<file path="src/rtl/ifetch_pkg.sv">
// Shared types and defaults for the instruction-SRAM arbiter.
package ifetch_pkg;

  localparam int unsigned ISRAM_AW       = 14;
  localparam int unsigned STARVE_MAX_DEF = 3;

  typedef enum logic [1:0] {
    OWN_NONE,
    OWN_FET,
    OWN_LS_RD,
    OWN_LS_WR
  } resp_own_e;

endpackage

</file>
<file path="src/rtl/isram_arb.sv">
// Single-port instruction SRAM arbiter: fetch vs. load/store, load/store priority with
// a starvation limit for fetch, 1-cycle read latency tracked by a registered owner tag.
module isram_arb
  import ifetch_pkg::*;
#(
  parameter int unsigned AW         = ISRAM_AW,
  parameter int unsigned STARVE_MAX = STARVE_MAX_DEF
) (
  input  logic          clk,
  input  logic          rst,
  input  logic          fet_req,
  input  logic [31:0]   fet_addr,
  input  logic          fet_flush,
  output logic          fet_gnt,
  output logic          fet_rvalid,
  output logic [63:0]   fet_rdata,
  input  logic          ls_req,
  input  logic          ls_we,
  input  logic [31:0]   ls_addr,
  input  logic [63:0]   ls_wdata,
  input  logic [7:0]    ls_wmask,
  output logic          ls_gnt,
  output logic          ls_rvalid,
  output logic [63:0]   ls_rdata,
  output logic          isram_cs,
  output logic          isram_we,
  output logic [AW-1:0] isram_addr,
  output logic [63:0]   isram_wdata,
  output logic [7:0]    isram_wem,
  input  logic [63:0]   isram_rdata,
  output logic          lr_isram_cs
);

  localparam int unsigned CW = (STARVE_MAX < 1) ? 1 : $clog2(STARVE_MAX + 1);

  resp_own_e   resp_own_q, resp_own_d;
  logic [CW-1:0] starve_cnt_q, starve_cnt_d;
  logic        starve_hit;
  logic        fet_ok;
  logic [31:0] gnt_addr;
  logic        unused_addr;

  assign starve_hit = (starve_cnt_q == CW'(STARVE_MAX));

  // A flushed fetch request never reaches the SRAM, even when it is owed the slot.
  always_comb begin
    fet_ok   = fet_req & ~fet_flush & ~rst;
    fet_gnt  = fet_ok & (~ls_req | starve_hit);
    ls_gnt   = ls_req & ~rst & ~fet_gnt;
    isram_cs = fet_gnt | ls_gnt;
    gnt_addr = ls_gnt ? ls_addr : fet_addr;
    isram_addr  = gnt_addr[AW+2:3];
    isram_we    = ls_gnt & ls_we;
    isram_wdata = ls_wdata;
    isram_wem   = isram_we ? ls_wmask : 8'h00;
  end

  assign unused_addr = ^{gnt_addr[2:0], gnt_addr[31:AW+3]};

  always_comb begin
    starve_cnt_d = starve_cnt_q;
    if (rst || fet_gnt || !fet_req) begin
      starve_cnt_d = '0;
    end else if (ls_gnt && !starve_hit) begin
      starve_cnt_d = starve_cnt_q + CW'(1);
    end
  end

  always_comb begin
    resp_own_d = OWN_NONE;
    if (!rst) begin
      if (fet_gnt) begin
        resp_own_d = OWN_FET;
      end else if (ls_gnt) begin
        resp_own_d = ls_we ? OWN_LS_WR : OWN_LS_RD;
      end
    end
  end

  always_ff @(posedge clk) begin
    if (rst) begin
      resp_own_q   <= OWN_NONE;
      starve_cnt_q <= '0;
    end else begin
      resp_own_q   <= resp_own_d;
      starve_cnt_q <= starve_cnt_d;
    end
  end

  always_comb begin
    fet_rvalid  = (resp_own_q == OWN_FET) & ~fet_flush;
    ls_rvalid   = (resp_own_q == OWN_LS_RD);
    lr_isram_cs = (resp_own_q == OWN_LS_RD) | (resp_own_q == OWN_LS_WR);
    fet_rdata   = isram_rdata;
    ls_rdata    = isram_rdata;
  end

endmodule

</file>
<file path="config.mk">
export PLATFORM = asap7
export DESIGN_NAME = isram_arb
export DESIGN_NICKNAME = d
export VERILOG_FILES = /design/src/rtl/ifetch_pkg.sv /design/src/rtl/isram_arb.sv
export SDC_FILE = /design/constraint.sdc
export NUM_CORES = 1
export LEC_CHECK = 0
export BUFFER_PORTS_ARGS = -buffer_cell BUFx2_ASAP7_75t_R
export CAP_MARGIN = 20
export CORE_AREA = 2 2 12.6 12.8
export CORNER = BC
export DETAILED_ROUTE_END_ITERATION = 6
export DIE_AREA = 0 0 14.6 14.8
export GPL_ROUTABILITY_DRIVEN = 1
export PLACE_DENSITY = 0.72
export SLEW_MARGIN = 10
export SYNTH_ARGS = -nofsm -noshare
export SYNTH_HDL_FRONTEND = slang
export SYNTH_SLANG_ARGS = --single-unit
</file>
<file path="constraint.sdc">
# times in ps, capacitances in fF
create_clock -name clk -period 140 [get_ports clk]
set_input_delay 14 -clock clk [delete_from_list [all_inputs] [get_ports clk]]
set_output_delay 14 -clock clk [all_outputs]
set_load 0.5 [all_outputs]
</file>
[Yosys cells after proc, flatten, opt, wreduce, memory -nomap -nowiden]
Index checks and enable logic that the tools add are counted.
Storage, ports and cells
  register bits: 4
  input port bits: 206
Cells by class
  add/sub/neg operators: 1
  equality and inequality tests: 4
  multiplexer cells: 5
  bitwise logic cells: 15
  reduce and logical (&&, ||, !) cells: 7
Operators by type and width (count)
  two-way mux 17 bit: 1
  two-way mux 8 bit: 1
  bitwise AND 1 bit: 7
  == test 2 bit (second input constant): 3
  NOT 1 bit: 5
  two-way mux 1 bit: 3
  OR 1 bit: 3
  OR reduction 3 bit: 1
  adder 2 x 1 -> 2 bit (second input constant): 1
  == test 2 x 1 -> 1 bit (second input constant): 1
  logical NOT 1 bit: 2
  logical OR 1 bit: 2
  OR reduction 2 bit: 1
  logical AND 1 bit: 1

[Longest topological paths before layout]
Gate-level depths: netlist of run 1.
  word-level depth: 8
  gate-level depth with buffers: 5
  gate-level depth less buffers: 4

[Worst setup path after synthesis of run 1]
No wires, ideal clock.
  kind: register -> output
  start point: register starve_cnt_q[0]
  end point: output port isram_wem[0]
  arrival time: 136.8 ps
  setup slack: -10.8 ps
  stages on the path, launching flop included: 6
  cells stage by stage: DFFHQNx1 > BUFx6f > OR4x2 > AND3x1 > BUFx6f > AND2x2
Between the ends
  word-level cells in the longest chain between the ends: 7
Ends and longest elaborated chain
  from (decl): RTL line isram_arb.sv:37  | logic [CW-1:0] starve_cnt_q, starve_cnt_d;
  from (signal assigned): RTL line isram_arb.sv:86  | starve_cnt_q <= starve_cnt_d;
  == test 2 bit: RTL line isram_arb.sv:43  | assign starve_hit = (starve_cnt_q == CW'(STARVE_MAX));
  OR 1 bit: RTL line isram_arb.sv:48  | fet_gnt = fet_ok & (~ls_req | starve_hit);
  bitwise AND 1 bit: RTL line isram_arb.sv:48
  NOT 1 bit: RTL line isram_arb.sv:49  | ls_gnt = ls_req & ~rst & ~fet_gnt;
  bitwise AND 1 bit: RTL line isram_arb.sv:49
  bitwise AND 1 bit: RTL line isram_arb.sv:53  | isram_we = ls_gnt & ls_we;
  via isram_we: RTL line isram_arb.sv:26  | output logic isram_we,
  two-way mux 8 bit: RTL line isram_arb.sv:55  | isram_wem = isram_we ? ls_wmask : 8'h00;
  to (decl): RTL line isram_arb.sv:29  | output logic [7:0] isram_wem,
The timed path passes the listed nets, and every way through them passes these cells.

[Worst setup path after layout of run 1]
  start point: register starve_cnt_q[1]
  end point: output port isram_addr[9]
Between the ends
  word-level cells in the longest chain between the ends: 6
Ends and longest elaborated chain
  == test 2 bit: RTL line isram_arb.sv:43
  OR 1 bit: RTL line isram_arb.sv:48
  bitwise AND 1 bit: RTL line isram_arb.sv:48
  NOT 1 bit: RTL line isram_arb.sv:49
  bitwise AND 1 bit: RTL line isram_arb.sv:49
  two-way mux 17 bit: RTL line isram_arb.sv:51  | gnt_addr = ls_gnt ? ls_addr : fet_addr;
  to (decl): RTL line isram_arb.sv:27  | output logic [AW-1:0] isram_addr,
No other way between the ends.

==> results of run 1 <==
==> per-stage QoR <==
stage	setup TNS, ps	instances	setup slack [ps]	utilization
finish	-921	228	-40.8	0.141
global route	-1085	228	-47.0	0.141
CTS	-946	228	-41.7	0.140
detailed placement	-361	221	-18.0	0.133
global placement	-323	221	-16.5	0.133
floorplan	-203	262	-10.8	-
==> placed cells by master, fill, tap and decap left out <==
cell / synthesis / final
BUFx2: 194 / 62
BUFx3: 0 / 21
AND3x1: 19 / 18
AO21x1: 15 / 15
AND2x2: 9 / 9
INVx1: 7 / 7
DFFHQNx1: 4 / 4
NAND2x2: 1 / 2
BUFx6f: 4 / 2
OAI21x1: 1 / 1
AND4x1: 1 / 1
AND2x4: 1 / 1
OR4x2: 1 / 1
AND3x2: 0 / 1
OR2x2: 1 / 1
OR2x6: 1 / 1
AOI21x1: 1 / 1
OAI22x1: 1 / 1
BUFx4f: 0 / 1
==> per-layer routing <==
layer,vias up,track usage,share of wire,wire [um]
M5,120,0.0290,0.19,126
M6,18,0.0351,0.097,63
M4,225,0.0270,0.18,120
M7,-,0.0130,0.040,26
M2,475,0.0393,0.22,146
M3,101,0.0414,0.26,166
M1,399,-,-,-
==> power groups by stage <==
stage,logic [mW],clock network (mW),registers (mW)
after floorplan,0.152,0,0.0472
after global placement,0.0952,0,0.0471
after detailed placement,0.0958,0,0.0472
after CTS,0.101,0.0444,0.0464
after global routing,0.105,0.0481,0.0464
final,0.100,0.0441,0.0464
==> layout make-up <==
cell class              count  area share
clock buffers               3      0.0140
inverters                   7      0.0196
multi-input cells          53       0.326
flip-flops and latches      4      0.0748
well taps                  78       0.146
repair buffers             83       0.420
==> worst register-to-register path: stages (launching register included) <==
cell and delay, ps:
DFFHQNx1 37, BUFx3 17, BUFx3 15, NAND2x2 10, AND3x1 18, AO21x1 12
AND3x1 18
==> repair_timing <==
action,CTS,global route
endpoints found under the setup margin,26,27
gates resized for setup,14,2
setup buffers,5,1
hold buffers,0,0
pin swaps,16,2
==> sequential cells by signal, indices dropped and copies added, names as in the netlist <==
signal / cells
starve_cnt_q: 2
resp_own_q: 2
==> how the worst max path moves through the flow <==
stage	from	slack, ps	depth (start not counted)	to
2_1_floorplan	starve_cnt_q[0]	-11	5	isram_wem[0]
3_3_place_gp	starve_cnt_q[1]	-16	4	isram_wem[5]
3_5_place_dp	starve_cnt_q[1]	-18	4	isram_wem[5]
4_1_cts	starve_cnt_q[1]	-42	5	isram_addr[13]
5_1_grt	starve_cnt_q[1]	-47	5	isram_addr[9]
6_report	starve_cnt_q[1]	-41	5	isram_addr[9]
==> kinds of logic (layout without fill, tap and decap cells) <==
| group | after synthesis | after routing |
|---|---|---|
| DFF | 4 | 4 |
| buffers and inverters | 205 | 93 |
| and+or+nand+nor | 35 | 35 |
| AOI/OAI and AO/OA | 18 | 18 |
==> results by group, run 1 <==
Status
  – Status: finished with violations
  – Failing checks: negative setup slack

Global routing
  – GRT Total Usage: 0.0323
  – Grt ovf: 0
  – First-pass GRT wire length: 831 um
  – Largest net degree at the start of global routing: 17
  – Number of global-route vias before repair: 1,307

Worst hold path
  – Worst min-delay path startpoint: fet_req
  – Hold endpoint: starve_cnt_q[0]
  – Hold path depth: 3
  – Worst Hold Class: input pin to flip-flop

Placement
  – Hpwl dp: 571 um
  – Cell area after placement: 14.7 um^2
  – Port bufs: 70
  – Placer Congestion: 0.528

Detailed routing
  – Detail Route Antenna Nets: 0
  – Drt drc: 0
  – 1st-iter DRT viols: 11
  – Final wirelength: 650 um
  – Routed via count: 1,338
  – 1st-pass router iterations: 2
  – Vias/cell: 5.87
  – Routed length per instance: 2.85 um

Timing
  – Final Skew: 0.732 ps
  – Worst hold margin: 14.0 ps
  – Worst relative slew slack: 0.854
  – Fin. Hold Viols: 0
  – Setup ws final: -40.8 ps
  – Slew of the pin with the lowest slew margin: 46.8 ps
  – Unrepaired setup endpoints after global routing: true
  – Final setup fails: 26
  – Min Tclk post-route: 181 ps
  – Fmax: 5.53 GHz
  – Final Cycle Share: 1.29
  – Slew Viols, Final: 0

Logic synthesis
  – Yosys warnings: 1
  – Simple-gate share of the synthesized area: 0.156
  – Mapped Avg Cell Area: 0.0809 um^2
  – Syn Nets: 468
  – Post-synth top cells: 194 x BUFx2, 19 x AND3x1, 15 x AO21x1, 9 x AND2x2, 7 x INVx1
  – Post-synthesis compound-gate area fraction: 0.0798
  – Top-count cell post-synth: BUFx2
  – Count of different cell masters after synthesis: 17
  – Adder-Cell Fraction of Synth Area: 0
  – Synth Instances: 262
  – Most common flop cell mapped by yosys: DFFHQNx1
  – Register area share after synthesis: 0.0550
  – Xor/xnor share of the synthesized area: 0
  – Area contributors post-synth: BUFx2 67%, AND3x1 7.8%, AO21x1 6.2%, DFFHQNx1 5.5%, AND2x2 3.7%
  – Cell taking the most area after synthesis: BUFx2
  – FF+latch count, synth: 4
  – Async SR Flop Fraction: 0
  – Largest family of logic cells by synthesized area: buffers and inverters
  – Synth Cell Area: 21.2 um^2
  – Post-synth top area share: 0.667

Clock tree
  – Clock transition at path regs: 7 ps
  – Clock tree buffer depth: 2
  – Num CTS Buffers: 3
  – H-tree depth: 1
  – Sink Count: 4
  – Clock latency on the worst-skew pair: 25 ps
  – Root Buffer: BUFx2
  – TritonCTS clock tree: built

Power
  – Clock power share: 0.231
  – PwrDens: 12,200 nW/um^2
  – Combinational power share: 0.526
  – Int Pwr: 0.139 mW
  – Sw Share: 0.272
  – Register share of total power: 0.243
  – Lkg Pwr: 9.89 nW
  – Power Total: 0.191 mW
  – Maximum vdd drop: 4.27 mV
  – Sw Pwr: 0.0518 mW

Setup path
  – Worst setup SP type: flip-flop
  – Reg-to-Reg End: starve_cnt_q[0]
  – Crit path largest cell delay: 42 ps
  – Crit path required time: 126 ps
  – Buf/Inv on CP: 2
  – Critical path type: flip-flop to primary output
  – Max stage delay cell, worst path: OR4x2
  – Crit-path leading delay family: simple AND/OR/NAND/NOR gates
  – FF-to-FF path depth: 6
  – Critical Path AT: 167 ps
  – CP max FO: 9
  – RR Startpoint: starve_cnt_q[1]
  – CP cell instances: OR4x2 > BUFx6f > AND3x1 > AO21x1 > BUFx3
  – Critical path endpoint category: primary output
  – Internal reg-to-reg setup slack: 3 ps

Floorplan
  – CORE AREA: 111 um^2
  – Die area: 216 um^2
  – Die Height: 14.8 um
  – IO Count: 427
  – Starting Density: 0.191
  – Die X-Extent: 14.6 um
  – Row cnt: 39

Final layout
  – Share of layout cells above drive strength 1: 0.680
  – Layout overhead on the synthesized area: -26.5%
  – Post-layout net count: 358
  – Sequential Area: 1.17 um^2
  – Multi-input logic area: 5.07 um^2
  – Number of fill cells: 451
  – Fin area: 15.6 um^2
  – # diodes: 0

Run
  – # Max-Cap Violations: 0
Power figures use the tool's default switching activity.
==> run 2, diff against run 1 <==
--- a/config.mk
+++ b/config.mk
@@ -9,6 +9,7 @@
 export CAP_MARGIN = 20
 export CORE_AREA = 2 2 12.6 12.8
 export CORNER = BC
+export CTS_BUF_LIST = BUFx4_ASAP7_75t_R BUFx8_ASAP7_75t_R
 export DETAILED_ROUTE_END_ITERATION = 6
 export DIE_AREA = 0 0 14.6 14.8
 export GPL_ROUTABILITY_DRIVEN = 1
==> constraint.sdc (replaced) <==
# times in ps, capacitances in fF
create_clock -name clk -period 140 [get_ports clk]
set_input_delay 7 -clock clk [delete_from_list [all_inputs] [get_ports clk]]
set_output_delay 7 -clock clk [all_outputs]
set_load 0.5 [all_outputs]
==> results by group, run 2 (synthesis gave the netlist of run 1 again) <==
Status
  – Status: finished with violations
  – Failing checks: negative setup slack

Clock tree
  – Clock tree buffer depth: 2
  – H-tree depth: 1
  – Sink Count: 4
  – Clock latency on the worst-skew pair: 33 ps
  – TritonCTS clock tree: built
  – Root Buffer: BUFx4
  – Num CTS Buffers: 3
  – Clock transition at path regs: 7 ps

Detailed routing
  – Final wirelength: 699 um
  – Routed length per instance: 3.07 um
  – M2 WL: 142 um
  – Vias/cell: 6.05
  – Drt drc: 0
  – 1st-iter DRT viols: 6
  – M3 wire len: 188 um
  – Routed via count: 1,380
  – WL M4: 130 um
  – Detail Route Antenna Nets: 0
  – 1st-pass router iterations: 3

Worst hold path
  – Hold path depth: 4
  – Worst Hold Class: input pin to flip-flop

Setup path
  – CP cell instances: OR4x2 > BUFx3 > AND3x1 > AO21x1 > BUFx2
  – Critical path type: flip-flop to primary output
  – FF-to-FF path depth: 6
  – CP startpoint: starve_cnt_q[1]
  – Crit path required time: 133 ps
  – Worst setup SP type: flip-flop
  – Max stage delay cell, worst path: OR4x2
  – Worst setup path endpoint: isram_addr[13]
  – CP max FO: 5
  – Worst path depth: 5
  – Crit path largest cell delay: 40 ps
  – Reg-to-Reg End: starve_cnt_q[0]
  – RR Startpoint: starve_cnt_q[1]
  – Buf/Inv on CP: 2
  – Internal reg-to-reg setup slack: 2 ps
  – Critical Path AT: 175 ps
  – Critical path endpoint category: primary output
  – Crit-path leading delay family: simple AND/OR/NAND/NOR gates

Placement
  – Hpwl dp: 599 um
  – Setup WS pre-CTS: -10.0 ps
  – Placer Congestion: 0.504
  – DP Cell Count: 219
  – Port bufs: 70

Global routing
  – Grt ovf: 0
  – First-pass GRT wire length: 904 um
  – Largest net degree at the start of global routing: 16
  – Number of global-route vias before repair: 1,463
  – GRT Total Usage: 0.0350

Final layout
  – Share of layout cells above drive strength 1: 0.680
  – Most common cell after layout, fill and taps aside: BUFx2
  – Post-layout net count: 358
  – Most frequent cells in the layout: 61 x BUFx2, 19 x BUFx3, 18 x AND3x1, 15 x AO21x1, 9 x AND2x2
  – Layout overhead on the synthesized area: -26.1%
  – Layout Cells excl Fill: 228
  – Biggest regs: resp_own_q (2), starve_cnt_q (2)
  – Util after Layout: 0.141
  – # diodes: 0

Power
  – PwrDens: 13,700 nW/um^2
  – Combinational power share: 0.473
  – Maximum vdd drop: 4.48 mV
  – Register share of total power: 0.216
  – Lkg Pwr: 9.99 nW
  – Sw Share: 0.248
  – Int Pwr: 0.161 mW
  – Clock power share: 0.311
  – Sw Pwr: 0.0531 mW
  – Power Total: 0.214 mW

Floorplan
  – Row cnt: 39
  – Die area: 216 um^2
  – Die Height: 14.8 um
  – Starting Density: 0.191
  – IO Count: 427
  – CORE AREA: 111 um^2
  – Die X-Extent: 14.6 um

Timing
  – Final Skew: 0.402 ps
  – Fin. Hold Viols: 0
  – Fmax: 5.51 GHz
  – Worst hold margin: 8.16 ps
  – Slew Viols, Final: 0
  – Setup ws final: -41.6 ps
  – Slew of the pin with the lowest slew margin: 47.0 ps
  – Final Cycle Share: 1.30
  – Worst relative slew slack: 0.853
  – Final setup fails: 26
  – Unrepaired setup endpoints after global routing: true
  – Min Tclk post-route: 182 ps

Run
  – # Max-Cap Violations: 0
## run 2: cell types whose count changed in the layout (fill, tap and decap cells not counted)
cell,change
BUFx6f,+1
BUFx4f,-1
BUFx2,-1
BUFx4,+3
BUFx3,-2
## run 2: worst min-delay path by stage
stage                  from         endpoint  slack (ps)
2_1_floorplan       fet_req  starve_cnt_q[0]           6
5_1_grt                 rst  starve_cnt_q[0]           9
3_5_place_dp   ls_wdata[10]  isram_wdata[10]          14
6_report                rst  starve_cnt_q[0]           8
3_3_place_gp   ls_wdata[10]  isram_wdata[10]          14
4_1_cts                 rst  starve_cnt_q[0]           7
## run 2: metal layers
| metal | track usage | part of all wire | vias to the layer above |
|---|---|---|---|
| M7 | 0.0181 | 0.052 | - |
| M6 | 0.0376 | 0.097 | 18 |
| M5 | 0.0318 | 0.19 | 134 |
| M4 | 0.0276 | 0.19 | 218 |
| M3 | 0.0462 | 0.27 | 122 |
| M2 | 0.0400 | 0.20 | 489 |
| M1 | - | - | 399 |
## run 2: area by class of cell
class                           count  area [um^2]
Fill cell                         465         95.2
Clock buffer                        3        0.306
Multi-Input combinational cell     53         5.07
Inverter                            7        0.306
Tap cell                           78         2.27
Timing Repair Buffer               83         6.55
Sequential cell                     4         1.17
## run 2: power by group through the flow
| stage | Combinational, mW | Sequential, mW | Clock (mW) |
|---|---|---|---|
| final | 0.101 | 0.0463 | 0.0667 |
| after global routing | 0.106 | 0.0463 | 0.0701 |
| after CTS | 0.102 | 0.0463 | 0.0676 |
| after detailed placement | 0.0942 | 0.0471 | 0 |
| after global placement | 0.0939 | 0.0471 | 0 |
| after floorplan | 0.152 | 0.0472 | 0 |
## run 2: tightest hold or removal path, stage by stage
cell and delay, ps:
BUFx2 10, INVx1 7, BUFx2 15, AND3x1 12
## run 2: stage by stage
step           instance area [um^2]  TNS (ps)
2_1_floorplan                  21.2     -77.9
3_3_place_gp                   14.5      -122
3_5_place_dp                   14.5      -163
4_1_cts                        15.6      -929
5_1_grt                        15.7     -1038
6_report                       15.7      -916
## run 2: what timing repair did
action | CTS | global route
hold buffers | 2 | 0
setup buffers | 5 | 4
resized for setup | 14 | 2
pin swaps | 4 | 5
setup endpoints to repair | 26 | 28
endpoints found under the hold margin | 2 | 0
==> run 3, diff against run 2 <==
--- a/config.mk
+++ b/config.mk
@@ -5,13 +5,14 @@
 export SDC_FILE = /design/constraint.sdc
 export NUM_CORES = 1
 export LEC_CHECK = 0
+export ABC_AREA = 1
 export BUFFER_PORTS_ARGS = -buffer_cell BUFx2_ASAP7_75t_R
 export CAP_MARGIN = 20
-export CORE_AREA = 2 2 12.6 12.8
+export CORE_AREA = 2 2 12.7 12.9
 export CORNER = BC
 export CTS_BUF_LIST = BUFx4_ASAP7_75t_R BUFx8_ASAP7_75t_R
 export DETAILED_ROUTE_END_ITERATION = 6
-export DIE_AREA = 0 0 14.6 14.8
+export DIE_AREA = 0 0 14.7 14.9
 export GPL_ROUTABILITY_DRIVEN = 1
 export PLACE_DENSITY = 0.72
 export SLEW_MARGIN = 10
==> results by group, run 3 <==
Final layout
  – Biggest regs: resp_own_q (2), starve_cnt_q (2)
  – Number of fill cells: 482
  – Most frequent cells in the layout: 55 x BUFx2, 40 x NAND2x1, 24 x BUFx3, 17 x INVx1, 12 x NOR2x1
  – Sequential Area: 1.17 um^2
  – Post-layout net count: 385
  – Share of layout cells above drive strength 1: 0.525
  – Multi-input logic area: 6.74 um^2
  – Most common cell after layout, fill and taps aside: BUFx2
  – Layout overhead on the synthesized area: -22.0%
  – Layout Cells excl Fill: 255
  – # diodes: 0

Detailed routing
  – 1st-iter DRT viols: 4
  – Drt drc: 0
  – Vias/cell: 5.70
  – Routed via count: 1,453
  – 1st-pass router iterations: 3
  – Detail Route Antenna Nets: 0
  – Final wirelength: 752 um
  – Routed length per instance: 2.95 um

Logic synthesis
  – Post-synth top cells: 192 x BUFx2, 44 x NAND2x1, 17 x INVx1, 12 x NOR2x1, 4 x DFFHQNx1
  – Register area share after synthesis: 0.0510
  – Synth Instances: 286
  – Top-count cell post-synth: BUFx2
  – Mapped Avg Cell Area: 0.0800 um^2
  – Syn Nets: 492
  – Yosys warnings: 1
  – FF+latch count, synth: 4
  – Synth Cell Area: 22.9 um^2
  – Cell taking the most area after synthesis: BUFx2
  – Async SR Flop Fraction: 0
  – Most common flop cell mapped by yosys: DFFHQNx1
  – Area contributors post-synth: BUFx2 61%, NAND2x1 17%, DFFHQNx1 5.1%, NOR2x1 4.6%, INVx1 3.2%
  – Post-synth top area share: 0.611
  – Count of different cell masters after synthesis: 17

Setup path
  – Crit path required time: 133 ps
  – CP startpoint: starve_cnt_q[1]
  – CP cell instances: OAI21x1 > INVx1 > OAI21x1 > BUFx6f > NAND2x1 > NAND2x1 > BUFx2
  – Internal reg-to-reg setup slack: -2 ps
  – Worst setup SP type: flip-flop
  – Critical path type: flip-flop to primary output
  – FF-to-FF path depth: 7
  – RR Startpoint: starve_cnt_q[1]
  – CP max FO: 7
  – Crit path largest cell delay: 41 ps
  – Max stage delay cell, worst path: DFFHQNx1
  – Critical path endpoint category: primary output
  – Critical Path AT: 176 ps
  – Reg-to-Reg End: resp_own_q[0]

Power
  – PwrDens: 13,100 nW/um^2
  – Lkg Pwr: 11.0 nW
  – Maximum vdd drop: 6.11 mV

Timing
  – Final Cycle Share: 1.31
  – Fin. Hold Viols: 0
  – Setup ws final: -43.0 ps
  – Unrepaired setup endpoints after global routing: true
  – Slew Viols, Final: 0
  – Slew of the pin with the lowest slew margin: 46.0 ps
  – Fmax: 5.46 GHz
  – Final Skew: 0.677 ps
  – Min Tclk post-route: 183 ps
  – Final setup fails: 27
  – Worst relative slew slack: 0.856

Placement
  – Port bufs: 70
  – Placer Congestion: 0.512
  – Hpwl dp: 672 um
  – Setup WS pre-CTS: -11.1 ps
  – DP Cell Count: 246

Clock tree
  – Root Buffer: BUFx4
  – Clock transition at path regs: 8 ps
  – Sink Count: 4
  – H-tree depth: 1
  – Num CTS Buffers: 3
  – TritonCTS clock tree: built
  – Clock latency on the worst-skew pair: 33 ps
  – Clock tree buffer depth: 2

Floorplan
  – Starting Density: 0.204
  – Die area: 219 um^2
  – Die Height: 14.9 um
  – CORE AREA: 112 um^2
  – Die X-Extent: 14.7 um
  – IO Count: 427
  – Row cnt: 39

Global routing
  – Largest net degree at the start of global routing: 12
  – Number of global-route vias before repair: 1,472
  – GRT Total Usage: 0.0381
  – First-pass GRT wire length: 987 um
  – Grt ovf: 0

Run
  – # Max-Cap Violations: 0

Worst hold path
  – Worst min-delay path startpoint: ls_we
  – Worst Hold Class: input pin to flip-flop
  – Hold endpoint: resp_own_q[0]
  – Hold path depth: 3

Status
  – Failing checks: negative setup slack
  – Status: finished with violations
## run 3: cell count changes after synthesis, moves of 9 or more
cell	previous run	this run
AND2x2	9	0
AND3x1	19	2
NAND2x1	1	44
AO21x1	15	3
INVx1	7	17
NOR2x1	0	12
## run 3: power breakdown
part / switching, mW / total, mW / internal, mW
clock network: 0.0176 / 0.0682 / 0.0507
logic: 0.0551 / 0.120 / 0.0647
registers: 0.00110 / 0.0463 / 0.0452
## run 3: worst max path at each step
stage	depth (start not counted)	slack, ps	endpoint
6_report	7	-43	isram_addr[7]
5_1_grt	7	-50	isram_addr[1]
4_1_cts	7	-43	isram_addr[1]
3_5_place_dp	7	-11	isram_addr[3]
3_3_place_gp	5	-8	isram_wem[5]
2_1_floorplan	6	0.2	isram_addr[10]
## run 3: routing by layer
metal / up-vias / part of all wire / routed length, um / track usage
M6: 4 / 0.088 / 66 / 0.0362
M5: 109 / 0.24 / 178 / 0.0494
M4: 256 / 0.22 / 166 / 0.0428
M3: 146 / 0.28 / 208 / 0.0476
M7: - / 0.012 / 9 / 0.00436
M1: 440 / - / - / -
M2: 498 / 0.16 / 123 / 0.0345
## run 3: kinds of logic (layout without fill, tap and decap cells)
family / Yosys count / in the layout / share of synthesized area
AOI/OAI and AO/OA: 7 / 7 / 0.0312
buffers and inverters: 212 / 103 / 0.665
DFF: 4 / 4 / 0.0510
and+or+nand+nor: 63 / 63 / 0.253
## run 3: layout make-up
class | count | area share
inverter | 18 | 0.0458
sequential | 4 | 0.0654
timing repair buffer | 82 | 0.367
clock buffer | 3 | 0.0172
multi-input combinational | 70 | 0.377
tap | 78 | 0.127
## run 3: repair_timing
action                     CTS  global route
gates cloned                 1             0
gates resized for setup     20             2
pin swaps                    3             1
hold buffers                 1             0
hold endpoints to repair     1             0
setup endpoints to repair   26            26
setup buffers                2             2
## run 3: worst max-delay path, delay by kind of cell, from the launching register on
family	cells	cell delay, ps
DFF	1	41
buffers and inverters	3	48
and+or+nand+nor	2	17
AOI/OAI and AO/OA	2	35
## run 3: per-stage QoR
step	setup TNS [ps]	util	instance area, um^2	total power [mW]	hold slack [ps]
after floorplan	0	-	22.9	0.208	10.6
after global placement	-125	0.147	16.5	0.156	14.0
after detailed placement	-190	0.147	16.5	0.158	14.0
after CTS	-990	0.157	17.6	0.235	4.89
after global routing	-1183	0.159	17.8	0.245	4.94
final	-962	0.159	17.8	0.234	3.92
